File: src/rtl/fetch_pkg.sv
// Shared constants and the queue entry type for the instruction prefetch queue.
package fetch_pkg;

  localparam int XLEN = 32;
  localparam logic [31:0] NOP_INSTR = 32'h0000_0013;

  typedef struct packed {
    logic [XLEN-1:0] pc;
    logic [31:0]     instr;
  } fq_entry_t;

endpackage

File: src/rtl/fetch_queue_if.sv
// Fetch-side memory port plus decode-side valid/stall port of the prefetch queue.
interface fetch_queue_if #(
  parameter int XLEN  = 32,
  parameter int DEPTH = 4
);
  localparam int CW = $clog2(DEPTH) + 1;

  logic [XLEN-1:0] imem_addr;
  logic            imem_req;
  logic            imem_ready;
  logic [31:0]     instr;
  logic            redirect;
  logic [XLEN-1:0] redirect_pc;
  logic [31:0]     instr_d;
  logic [XLEN-1:0] pc_d;
  logic            valid_d;
  logic            stall_d;
  logic [CW-1:0]   count;

  // master is the queue itself; slave is the memory/execute/decode environment
  modport master (
    output imem_addr, imem_req, instr_d, pc_d, valid_d, count,
    input  imem_ready, instr, redirect, redirect_pc, stall_d
  );

  modport slave (
    input  imem_addr, imem_req, instr_d, pc_d, valid_d, count,
    output imem_ready, instr, redirect, redirect_pc, stall_d
  );

endinterface

File: src/rtl/fetch_fifo.sv
// Generic DEPTH-entry FIFO with wrapping pointers, occupancy count and a
// synchronous clear that overrides any same-cycle push or pop.
module fetch_fifo
  import fetch_pkg::*;
#(
  parameter int  DEPTH   = 4,
  parameter type entry_t = fq_entry_t
) (
  input  logic                   clk_i,
  input  logic                   rst_i,
  input  logic                   clr_i,
  input  logic                   push_i,
  input  logic                   pop_i,
  input  entry_t                 wdata_i,
  output entry_t                 rdata_o,
  output logic [$clog2(DEPTH):0] count_o,
  output logic                   full_o,
  output logic                   empty_o
);
  localparam int AW = $clog2(DEPTH);
  localparam int CW = AW + 1;

  entry_t          mem_q [DEPTH];
  logic [AW-1:0]   wr_ptr_q, wr_ptr_d;
  logic [AW-1:0]   rd_ptr_q, rd_ptr_d;
  logic [CW-1:0]   count_q, count_d;
  logic            do_push, do_pop;

  assign full_o  = (count_q == CW'(DEPTH));
  assign empty_o = (count_q == '0);

  // a full FIFO may still accept a write when the head leaves in the same cycle
  assign do_pop  = pop_i & ~empty_o & ~clr_i;
  assign do_push = push_i & (~full_o | do_pop) & ~clr_i;

  always_comb begin
    wr_ptr_d = wr_ptr_q;
    rd_ptr_d = rd_ptr_q;
    count_d  = count_q;
    if (clr_i) begin
      wr_ptr_d = '0;
      rd_ptr_d = '0;
      count_d  = '0;
    end else begin
      if (do_push) wr_ptr_d = wr_ptr_q + AW'(1);
      if (do_pop)  rd_ptr_d = rd_ptr_q + AW'(1);
      count_d = count_q + CW'(do_push) - CW'(do_pop);
    end
  end

  always_ff @(posedge clk_i or posedge rst_i) begin
    if (rst_i) begin
      wr_ptr_q <= '0;
      rd_ptr_q <= '0;
      count_q  <= '0;
    end else begin
      wr_ptr_q <= wr_ptr_d;
      rd_ptr_q <= rd_ptr_d;
      count_q  <= count_d;
    end
  end

  always_ff @(posedge clk_i) begin
    if (do_push) mem_q[wr_ptr_q] <= wdata_i;
  end

  assign rdata_o = mem_q[rd_ptr_q];
  assign count_o = count_q;

endmodule

File: src/rtl/fetch_queue.sv
// Instruction prefetch queue: owns the fetch PC, issues sequential fetches while
// there is room, and hands {PC, instr} pairs to decode; redirect flushes and restarts.
module fetch_queue
  import fetch_pkg::*;
#(
  parameter int              XLEN    = fetch_pkg::XLEN,
  parameter int              DEPTH   = 4,
  parameter logic [XLEN-1:0] PC_INIT = XLEN'(32'h0040_0000)
) (
  input  logic          clk_i,
  input  logic          rst_i,
  fetch_queue_if.master fq
);
  localparam int CW = $clog2(DEPTH) + 1;

  typedef struct packed {
    logic [XLEN-1:0] pc;
    logic [31:0]     instr;
  } entry_t;

  logic [XLEN-1:0] fetch_pc_q, fetch_pc_d;
  entry_t          wr_entry, head;
  logic [CW-1:0]   count;
  logic            full, empty;
  logic            pop, req, push;
  logic            unused_pc_lsbs;

  assign pop  = ~empty & ~fq.stall_d;
  // reset gates the request combinationally so it drops without waiting for an edge
  assign req  = (~full | pop) & ~fq.redirect & ~rst_i;
  assign push = req & fq.imem_ready;

  assign wr_entry = '{pc: fetch_pc_q, instr: fq.instr};

  fetch_fifo #(
    .DEPTH   (DEPTH),
    .entry_t (entry_t)
  ) u_fifo (
    .clk_i   (clk_i),
    .rst_i   (rst_i),
    .clr_i   (fq.redirect),
    .push_i  (push),
    .pop_i   (pop),
    .wdata_i (wr_entry),
    .rdata_o (head),
    .count_o (count),
    .full_o  (full),
    .empty_o (empty)
  );

  always_comb begin
    fetch_pc_d = fetch_pc_q;
    if (fq.redirect)  fetch_pc_d = {fq.redirect_pc[XLEN-1:2], 2'b00};
    else if (push)    fetch_pc_d = fetch_pc_q + XLEN'(4);
  end

  always_ff @(posedge clk_i or posedge rst_i) begin
    if (rst_i) fetch_pc_q <= PC_INIT;
    else       fetch_pc_q <= fetch_pc_d;
  end

  assign unused_pc_lsbs = ^fq.redirect_pc[1:0];

  assign fq.imem_addr = fetch_pc_q;
  assign fq.imem_req  = req;
  assign fq.valid_d   = ~empty;
  assign fq.instr_d   = empty ? NOP_INSTR : head.instr;
  assign fq.pc_d      = empty ? '0 : head.pc;
  assign fq.count     = count;

endmodule

File: src/flat_wrapper.sv
// flat-port wrapper written by rule: the top's interface ports become plain ports
module fetch_queue_flat import fetch_pkg::*;
#(
  parameter int              XLEN    = fetch_pkg::XLEN,
  parameter int              DEPTH   = 4,
  parameter logic [XLEN-1:0] PC_INIT = XLEN'(32'h0040_0000)
)
  (clk_i, rst_i, fq_imem_addr, fq_imem_req, fq_instr_d, fq_pc_d, fq_valid_d, fq_count, fq_imem_ready, fq_instr, fq_redirect, fq_redirect_pc, fq_stall_d);
  fetch_queue_if #(.XLEN(XLEN), .DEPTH(DEPTH)) fq_i ();
  input  logic clk_i;
  input  logic rst_i;
  output wire logic [$bits(fq_i.imem_addr)-1:0] fq_imem_addr;
  output wire logic [$bits(fq_i.imem_req)-1:0] fq_imem_req;
  output wire logic [$bits(fq_i.instr_d)-1:0] fq_instr_d;
  output wire logic [$bits(fq_i.pc_d)-1:0] fq_pc_d;
  output wire logic [$bits(fq_i.valid_d)-1:0] fq_valid_d;
  output wire logic [$bits(fq_i.count)-1:0] fq_count;
  input wire logic [$bits(fq_i.imem_ready)-1:0] fq_imem_ready;
  input wire logic [$bits(fq_i.instr)-1:0] fq_instr;
  input wire logic [$bits(fq_i.redirect)-1:0] fq_redirect;
  input wire logic [$bits(fq_i.redirect_pc)-1:0] fq_redirect_pc;
  input wire logic [$bits(fq_i.stall_d)-1:0] fq_stall_d;
  assign fq_imem_addr = fq_i.imem_addr;
  assign fq_imem_req = fq_i.imem_req;
  assign fq_instr_d = fq_i.instr_d;
  assign fq_pc_d = fq_i.pc_d;
  assign fq_valid_d = fq_i.valid_d;
  assign fq_count = fq_i.count;
  assign fq_i.imem_ready = fq_imem_ready;
  assign fq_i.instr = fq_instr;
  assign fq_i.redirect = fq_redirect;
  assign fq_i.redirect_pc = fq_redirect_pc;
  assign fq_i.stall_d = fq_stall_d;
  fetch_queue #(.XLEN(XLEN), .DEPTH(DEPTH), .PC_INIT(PC_INIT)) u_core (.clk_i(clk_i), .rst_i(rst_i), .fq(fq_i));
endmodule
File: config.mk
export PLATFORM = asap7
export DESIGN_NAME = fetch_queue_flat
export DESIGN_NICKNAME = d
export VERILOG_FILES = /design/src/rtl/fetch_pkg.sv /design/src/rtl/fetch_queue_if.sv /design/src/rtl/fetch_fifo.sv /design/src/rtl/fetch_queue.sv /design/src/flat_wrapper.sv
export SDC_FILE = /design/constraint.sdc
export NUM_CORES = 1
export LEC_CHECK = 0
export ABC_AREA = 1
export BUFFER_PORTS_ARGS = -buffer_cell BUFx2_ASAP7_75t_R
export CAP_MARGIN = 25
export CORE_ASPECT_RATIO = 0.9
export CORE_UTILIZATION = 44
export CORNER = WC
export CTS_CLUSTER_DIAMETER = 20
export DETAILED_ROUTE_END_ITERATION = 6
export PLACE_DENSITY = 0.69
export SKIP_CTS_REPAIR_TIMING = 1
export SYNTH_ARGS = -nofsm -noshare
export SYNTH_HDL_FRONTEND = slang
export SYNTH_HIERARCHICAL = 1
export SYNTH_MINIMUM_KEEP_SIZE = 0
export SYNTH_SLANG_ARGS = --single-unit
File: constraint.sdc
# times in ps, capacitances in fF
create_clock -name clk_i -period 1390 [get_ports clk_i]
set_input_delay 0 -clock clk_i [delete_from_list [all_inputs] [get_ports clk_i]]
set_output_delay 0 -clock clk_i [all_outputs]
set_load 2 [all_outputs]
Yosys cells after proc, flatten, opt, wreduce, memory -nomap -nowiden

Memories as Yosys holds them, arrays and structs flattened.
Index checks and enable logic that the tools add are counted.

Output and inout port bits: 101
Bits in latches: 0
Memory bits (writable): 256
Bits of input ports: 69
Bits in read-only memories: 0
Word-level logic and storage cells: 41
Memories: 1
Register bits after elaboration: 39

Memories:

| name                | depth | width | read ports | clocked after Yosys merged registers in | wr ports | RTL line         | source |
|---|---|---|---|---|---|---|---|
| u_core.u_fifo.mem_q | 4     | 64    | 1          | 0                                       | 1        | fetch_fifo.sv:23 | `entry_t mem_q [DEPTH];` |

Shift-type cells: 0
Multiply operators: 0
$add $sub $neg: 5
Reductions and logical operators: 4
$lt $le $gt $ge: 0
Divide/modulo/power cells: 0
Bitwise operators: 15
Equal/unequal tests: 1
Multiplexer cells: 11

Operator list:

| cell                                                             | number |
|---|---|
| 32-bit two-way mux                                               | 4 |
| 32-bit by 3-bit adder with 32-bit output (second input constant) | 1 |
| 1-bit bitwise AND                                                | 8 |
| 2-bit two-way mux                                                | 4 |
| 2-bit nonzero test                                               | 3 |
| 1-bit inverter                                                   | 5 |
| 2-bit by 1-bit adder with 2-bit output (second input constant)   | 2 |
| 3-bit by 1-bit adder with 3-bit output                           | 1 |
| 3-bit == test (second input constant)                            | 1 |
| 3-bit logical NOT                                                | 1 |
| 3-bit two-way mux                                                | 1 |
| 3-bit by 1-bit subtractor with 3-bit output                      | 1 |
| 1-bit two-way mux                                                | 2 |
| 1-bit OR                                                         | 2 |

Longest topological paths before layout

Gate-level depths: netlist of the first run.

Word-level depth: 12
Gate-level depth with buffers: 15

Modules after synthesis

Netlist of the first run, hierarchy kept.

Modules (own cells, without submodules):

| module      | instances | cells each | area an instance (sq um) |
|---|---|---|---|
| fetch_fifo  | 1         | 1238       | 173.589 |
| fetch_queue | 1         | 356        | 42.063 |

Worst setup path after synthesis of the first run

OpenSTA, ideal clock, no wires.

Path type: reg2reg
From: register u_core.u_fifo.count_q[2] (netlist: u_core/u_fifo/count_o[2])
To: register u_core.u_fifo.count_q[2] (netlist: u_core/u_fifo/count_o[2])
Stages on the path, launching flop included: 16
Setup slack: 688.5 ps
Data required time: 1355.4 ps
Clock period less this slack: 701.5 ps
Arrival: 666.9 ps
Cell sequence: DFFASRHQNx1 -> INVx1 -> NOR2x1 -> OAI21x1 -> AND3x1 -> BUFx6f -> BUFx4f -> NAND2x1 -> AOI21x1 -> XOR2x2 -> AND2x2 -> INVx1 -> FAx1 -> NAND2x1 -> AND2x2 -> OA21x2

Word-level cells in the longest chain between the ends: 12

RTL lines:

| item                                        | RTL line          | source |
|---|---|---|
| from (decl)                                 | fetch_fifo.sv:26  | `logic [CW-1:0] count_q, count_d;` |
| from (signal assigned)                      | fetch_fifo.sv:59  | `count_q <= count_d;` |
| 3-bit logical NOT                           | fetch_fifo.sv:30  | `assign empty_o = (count_q == '0);` |
| net u_core.empty                            | fetch_queue.sv:24 | `logic full, empty;` |
| 1-bit inverter                              | fetch_queue.sv:28 | `assign pop = ~empty & ~fq.stall_d;` |
| 1-bit bitwise AND                           | fetch_queue.sv:28 |  |
| 1-bit OR                                    | fetch_queue.sv:30 | `assign req = (~full \| pop) & ~fq.redirect & ~rst_i;` |
| 1-bit bitwise AND (2 in a row)              | fetch_queue.sv:30 |  |
| 1-bit bitwise AND                           | fetch_queue.sv:31 | `assign push = req & fq.imem_ready;` |
| net u_core.push                             | fetch_queue.sv:25 | `logic pop, req, push;` |
| 1-bit bitwise AND (2 in a row)              | fetch_fifo.sv:34  | `assign do_push = push_i & (~full_o \| do_pop) & ~clr_i;` |
| 3-bit by 1-bit adder with 3-bit output      | fetch_fifo.sv:47  | `count_d = count_q + CW'(do_push) - CW'(do_pop);` |
| 3-bit by 1-bit subtractor with 3-bit output | fetch_fifo.sv:47  |  |
| 3-bit two-way mux                           | fetch_fifo.sv:40  | `if (clr_i) begin` |
| net u_core.u_fifo.count_d[2]                | fetch_fifo.sv:26  |  |

The timed path passes the listed nets, and every way through them passes these cells.
A chain may end at the register's enable or synchronous reset.

Worst setup path after layout of the first run

From: register u_core.u_fifo.count_q[2] (netlist: u_core/u_fifo/count_o[2])
To: memory u_core/u_fifo/mem_q[1][15] (netlist bit)

Word-level cells in the longest chain between the ends: 11

RTL lines:

| item                                      | RTL line                            | source |
|---|---|---|
| 3-bit logical NOT *                       | fetch_fifo.sv:30                    |  |
| net u_core.empty                          | fetch_queue.sv:24                   |  |
| 1-bit inverter *                          | fetch_fifo.sv:33, fetch_queue.sv:28 |  |
| 1-bit bitwise AND                         | fetch_queue.sv:28                   |  |
| 1-bit OR                                  | fetch_queue.sv:30                   |  |
| 1-bit bitwise AND (2 in a row)            | fetch_queue.sv:30                   |  |
| 1-bit bitwise AND                         | fetch_queue.sv:31                   |  |
| 1-bit bitwise AND * (2 in a row)          | fetch_fifo.sv:34                    |  |
| 1-bit two-way mux *                       | fetch_fifo.sv:64                    | `if (do_push) mem_q[wr_ptr_q] <= wdata_i;` |
| 1-bit two-way mux (implied by the code) * | fetch_fifo.sv:64                    |  |
| to (decl)                                 | fetch_fifo.sv:23                    |  |

The timed path passes the listed nets; every way through them passes the cells marked *.

==> qor.txt, run 1 <==
status: completed
post-route cell area: 254 sq um
Syn. warnings: 34
final period utilization: 62.0%
Std-Cell Rows: 77
dpl ws: 559 ps
die area: 583 sq um
TritonCTS buffer count: 18
initial core utilization: 44.6%
Cell Area, Synth: 216 sq um
DR vias: 15200
final core occ: 52.4%
synthesis-stage register bit count: 293
CTS tree: built
Max-cap violations: 0
hold crit path type: primary input to flop
Worst slew margin: 18.6%
fmax: 1160 MHz
I/O Pins: 170
gr ovfl total: 0
number of fill cells: 2437
CP Launch Type: flop
Initial DRC Count: 179
Post-synth ARST share: 12.6%
CP Class: flop to flop
Placer Congestion: 0.538
most frequent cell after synthesis: NAND2x1
Clock Path Buffers: 3
Avg Cell Area, Syn: 0.135 sq um
Worst Max-Slew Pin Slew: 261 ps
RSZ-0062 raised after global routing: false
Die W: 25.3 um
M3 routed wirelength: 2.30 mm
P&R area growth vs syn: 17.6%
placed inst area: 222 sq um
vias per std cell: 6.85
H-tree levels: 1
largest net degree at the start of global routing: 91
final setup vio count: 0
peak supply drop: 0.812 mV
TritonRoute pass-1 iters: 4
Critical Path Sink Type: flop
area share of the largest cell type after synthesis: 34.6%
ANT cells: 0
DPL Wire Length: 2.87 mm
CP Data Required Time: 1491 ps
area of the multi-input gates: 111 sq um
Max Used Layer: M5
number of port buffers: 165
M2 Wirelength: 1.80 mm
CP arrival: 963 ps
Setup TNS: 0 ps
leakage power: 3040 nW
storage element area: 88.7 sq um
Worst-path clk slew: 22 ps
dominant cells by area after synthesis: DFFHQNx1 35%, OAI21x1 16%, NAND2x1 15%
post-route ant nets: 0
final wirelength: 4.54 mm
Most used DFF post-synth: DFFHQNx1
power per cell area: 2110 mW/mm^2
Root Driver: BUFx8
vias in the first global route: 13100
Final Power: 0.000535 W
DR WL M4: 325 um
DR DRC count: 0
height of the die: 23.0 um
Clock Skew: 12.9 ps
core footprint: 484 sq um
Post-Syn Instances: 1594
fin. max-slew vios: 0
CTS Sinks: 293
Final min period: 861 ps
worst setup margin: 529 ps
final hold violation count: 0
Nets: 2118
mean routed wirelength per cell: 2.05 um
Yosys top cell by area: DFFHQNx1
share of cells above drive strength 1: 31.4%
first-pass GRT wire length: 6.71 mm
Clk Latency, worst-skew pair: 124 ps
register area share after synthesis: 41.1%
peak fanout along the critical path: 32
synth unique cells: 32
top cells by count, synth: 364 x NAND2x1, 297 x OAI21x1, 264 x AO21x1
Total GRT Usage: 8.77%
-- path summary, 6_finish.rpt --
path	startpoint	to	slack [ps]	cells after the start
max in group asynchronous	rst_i	u_core/fq.imem_addr[22]	1248	5
hold / removal	fq_instr[9]	u_core/u_fifo/mem_q[3][9]	0.6	6
setup / recovery	u_core/u_fifo/count_o[2]	u_core/u_fifo/mem_q[1][15]	529	13
hold reg to reg	u_core/u_fifo/mem_q[3][19]	u_core/u_fifo/mem_q[3][19]	75	1
min in group asynchronous	rst_i	u_core/u_fifo/wr_ptr_q[0]	13	6
setup reg to reg	u_core/u_fifo/count_o[2]	u_core/u_fifo/mem_q[1][15]	529	13
-- cells in the final DEF (no fill, tap or decap), types with 3 or more instances in the layout --
cell type	count
AND2x2	72
AND3x1	3
AO21x1	264
AOI21x1	3
AOI22x1	28
BUFx16f	16
BUFx2	498
BUFx3	5
BUFx5	3
BUFx8	4
DFFASRHQNx1	37
DFFHQNx1	256
INVx1	51
INVx2	3
INVx3	4
NAND2x1	364
NAND2x2	6
NOR2x1	52
NOR2x2	8
OA21x2	3
OAI21x1	297
OR2x2	3
OR3x1	5
TIEHIx1	37
TIELOx1	10
XOR2x2	9
-- worst max-delay path, cell delays in order, from the launching register on --
cell,delay (ps)
DFFASRHQNx1,115
INVx1,44
NOR2x1,62
OAI21x1,51
AND3x1,61
NAND2x1,22
AOI21x1,57
NAND2x2,42
NOR2x2,111
BUFx3,130
NAND2x1,27
BUFx2,39
OAI21x1,11
BUFx2,35
-- metal layers --
layer	track usage [%]	vias to the layer above
M3	18.3	596
M4	2.18	114
M7	0	-
M2	20.6	8332
M6	0	0
M5	1.47	0
M1	-	6118
-- report_power, final --
part | switching (W) | internal [W] | total [W] | leakage [nW]
clock network | 0.0000686 | 0.0000845 | 0.000153 | 157
logic | 0.0000506 | 0.0000608 | 0.000113 | 1960
registers | 0.0000234 | 0.000244 | 0.000268 | 918
-- state kept, by name, summed over array words and instances, names as in the netlist --
register	count
u_core/u_fifo/rd_ptr_q	2
u_core/fq.imem_addr	30
u_core/u_fifo/count_o	3
u_core/u_fifo/mem_q	256
u_core/u_fifo/wr_ptr_q	2
-- kinds of logic after synthesis --
group,after synthesis,synth area share [%]
compound gates,596,29.0
flops,293,41.1
simple gates,519,21.6
other cells,3,0.0608
buf+inv,172,7.34
xor+xnor,10,0.744
fa+ha+maj,1,0.0947
-- layout make-up --
cell class	instances	share of cell area (%)
Timing Repair Buffer	505	14.7
Clock buffer	28	2.81
Tap cell	154	1.77
Inverter	57	1.04
Sequential cell	293	35.0
Tie cell	47	0.811
Clock inverter	4	0.144
Multi-Input combinational cell	1126	43.8
-- through the flow --
stage                     cells  hold slack (ps)
after floorplan            1638            -5.49
after global placement     1858             31.8
final                      2214            0.645
after detailed placement   1858             31.5
after CTS                  1890             -108
after global routing       2214           -0.575
(Power assumes the default switching activity.)
==> run 2: changes to the inputs <==
- clock period: 1390 -> 860 ps (I/O delays scaled with it)
==> qor.txt, run 2 (same netlist as run 1, synthesis figures left out) <==
Reg power frac: 50.8% (+0.7 points)
CP Launch Type: flop
first-pass GRT wire length: 6.72 mm (+0.15%)
Largest Register: u_core/u_fifo/mem_q
final hold violation count: 0 (unchanged)
fin. max-slew vios: 0 (unchanged)
Die W: 25.3 um (unchanged)
Worst slew margin: 10.5% (-8.1 points)
Setup TNS: 0 ps (unchanged)
Worst Reg-to-Reg Cells: 13 (unchanged)
I/O Pins: 170 (unchanged)
CP delay by family, top: simple AND/OR/NAND/NOR gates
Worst Max-Slew Pin Slew: 286 ps (+25.9 ps)
CTS tree: built
CTS Sinks: 293 (unchanged)
number of fill cells: 2497 (+2.5%)
final wirelength: 4.57 mm (+0.86%)
gr ovfl total: 0 (unchanged)
DR DRC count: 0 (unchanged)
Final min period: 770 ps (-91.3 ps)
CP peak stage delay: 116 ps (-15 ps)
DPL Wire Length: 2.94 mm (+2.6%)
final setup vio count: 0 (unchanged)
DR WL M4: 324 um (-0.31%)
CP Class: flop to flop
vias per std cell: 6.82 (-0.38%)
Total GRT Usage: 8.81% (+0.039 points)
share of cells above drive strength 1: 31.8% (+0.36 points)
post-route ant nets: 0 (unchanged)
Clk Latency, worst-skew pair: 124 ps (about the same)
Placer Congestion: 0.539 (about the same)
commonest non-fill, non-tap cells in the layout: 497 x BUFx2, 364 x NAND2x1, 297 x OAI21x1
hold crit path type: primary input to flop
RSZ-0062 raised after global routing: false
CP arrival: 872 ps (-91 ps)
final period utilization: 89.5% (+28 points)
status: completed
H-tree levels: 1 (unchanged)
largest net degree at the start of global routing: 82 (-9.9%)
peak supply drop: 1.70 mV (+110%)
CP endpoint: u_core/u_fifo/mem_q[3][28]
Critical Path Sink Type: flop
area of the multi-input gates: 111 sq um (unchanged)
reg-to-reg critical path startpoint: u_core/u_fifo/count_o[2]
M3 routed wirelength: 2.32 mm (+0.91%)
reg-to-reg slack, setup: 90 ps (-439 ps)
clock power share: 27.8% (-0.9 points)
DR vias: 15200 (+0.11%)
fmax: 1300 MHz (+12%)
Clock Skew: 11.8 ps (-1.15 ps)
Net Sw Frac: 27.2% (+0.51 points)
Std-Cell Rows: 77 (unchanged)
Max-cap violations: 0 (unchanged)
peak fanout along the critical path: 20 (-38%)
Nets: 2129 (+0.52%)
Initial DRC Count: 201 (+12%)
P&R area growth vs syn: 18.0%
post-route cell area: 255 sq um (+0.39%)
combinational share of power: 21.4% (+0.2 points)
critical-path cell list: INVx1 > NOR2x1 > OAI21x1 > AND3x1 > NAND2x1 > AOI21x1 > NAND2x2 > NOR2x2 > BUFx5 > NAND2x1 > BUFx2 > OAI21x1 > BUFx2
max reg flops: 256 (unchanged)
storage element area: 88.7 sq um (unchanged)
CP Data Required Time: 962 ps (-529 ps)
Crit path buffers/inverters: 4 (unchanged)
CP max stage cell: DFFASRHQNx1
placed inst area: 224 sq um (+0.73%)
height of the die: 23.0 um (unchanged)
switching power: 0.000231 W (+62%)
Power Internal: 0.000617 W (+59%)
core footprint: 484 sq um (unchanged)
Root Driver: BUFx8
initial core utilization: 44.6% (unchanged)
Clock Path Buffers: 3 (unchanged)
Worst path depth: 13 (unchanged)
TritonCTS buffer count: 18 (unchanged)
power per cell area: 3340 mW/mm^2 (+59%)
die area: 583 sq um (unchanged)
TritonRoute pass-1 iters: 4 (unchanged)
vias in the first global route: 13000 (-1.3%)
mean routed wirelength per cell: 2.06 um (+0.36%)
Critical Path Start: u_core/u_fifo/count_o[2]
ANT cells: 0 (unchanged)
leakage power: 3100 nW (+1.9%)
M2 Wirelength: 1.83 mm (+1.4%)
commonest non-fill, non-tap cell in the layout: BUFx2
Worst-path clk slew: 24 ps (+2 ps)
reg2reg end: u_core/u_fifo/mem_q[3][28]
number of port buffers: 165 (unchanged)
==> run 2: power groups by stage <==
stage / Combinational (W) / Clock, W / Sequential, W
global placement: 0.000157 / 0 / 0.000441
CTS: 0.000159 / 0.000240 / 0.000433
global route: 0.000192 / 0.000249 / 0.000436
floorplan: 0.000132 / 0 / 0.000438
detailed placement: 0.000159 / 0 / 0.000442
finish: 0.000182 / 0.000236 / 0.000432
==> run 2: through the flow <==
stage	hold WS, ps	util, %	total power [W]	setup WS [ps]	std cells
2_1_floorplan	-5.49	-	0.000570	159	1638
3_3_place_gp	31.7	46.3	0.000598	151	1871
3_5_place_dp	32.5	46.3	0.000601	141	1871
4_1_cts	-103	47.8	0.000831	133	1903
5_1_grt	-0.631	52.6	0.000877	50.1	2225
6_report	2.56	52.6	0.000851	90.1	2225
==> run 2: per-layer routing <==
| layer | global-route usage (%) | part of all wire, % | vias up |
|---|---|---|---|
| M7 | 0 | 0 | - |
| M5 | 1.23 | 2.1 | 0 |
| M6 | 0 | 0 | 0 |
| M2 | 21.1 | 40 | 8319 |
| M4 | 2.08 | 7.1 | 96 |
| M3 | 18.4 | 51 | 622 |
| M1 | - | - | 6140 |
==> run 2: how the worst min path moves through the flow <==
stage,cells after the start,from,end
6_report,6,fq_instr[12],u_core/u_fifo/mem_q[0][12]
3_3_place_gp,3,fq_redirect_pc[9],u_core/fq.imem_addr[9]
3_5_place_dp,3,fq_redirect_pc[9],u_core/fq.imem_addr[9]
5_1_grt,7,fq_redirect_pc[5],u_core/fq.imem_addr[5]
2_1_floorplan,1,rst_i,u_core/u_fifo/count_o[0]
4_1_cts,3,fq_redirect_pc[9],u_core/fq.imem_addr[9]
==> run 2: worst min-delay path, stage by stage <==
cell	delay, ps
BUFx2	23
BUFx2	27
BUFx2	26
BUFx2	35
NAND2x1	22
OAI21x1	13
==> run 2: area by class of cell <==
cell class                      instances  area share, %
Tie cell                               47          0.808
Multi-Input combinational cell       1126           43.6
Clock inverter                          6          0.189
Sequential cell                       293           34.8
Tap cell                              154           1.76
Inverter                               57           1.04
Clock buffer                           26           2.56
Timing Repair Buffer                  516           15.2
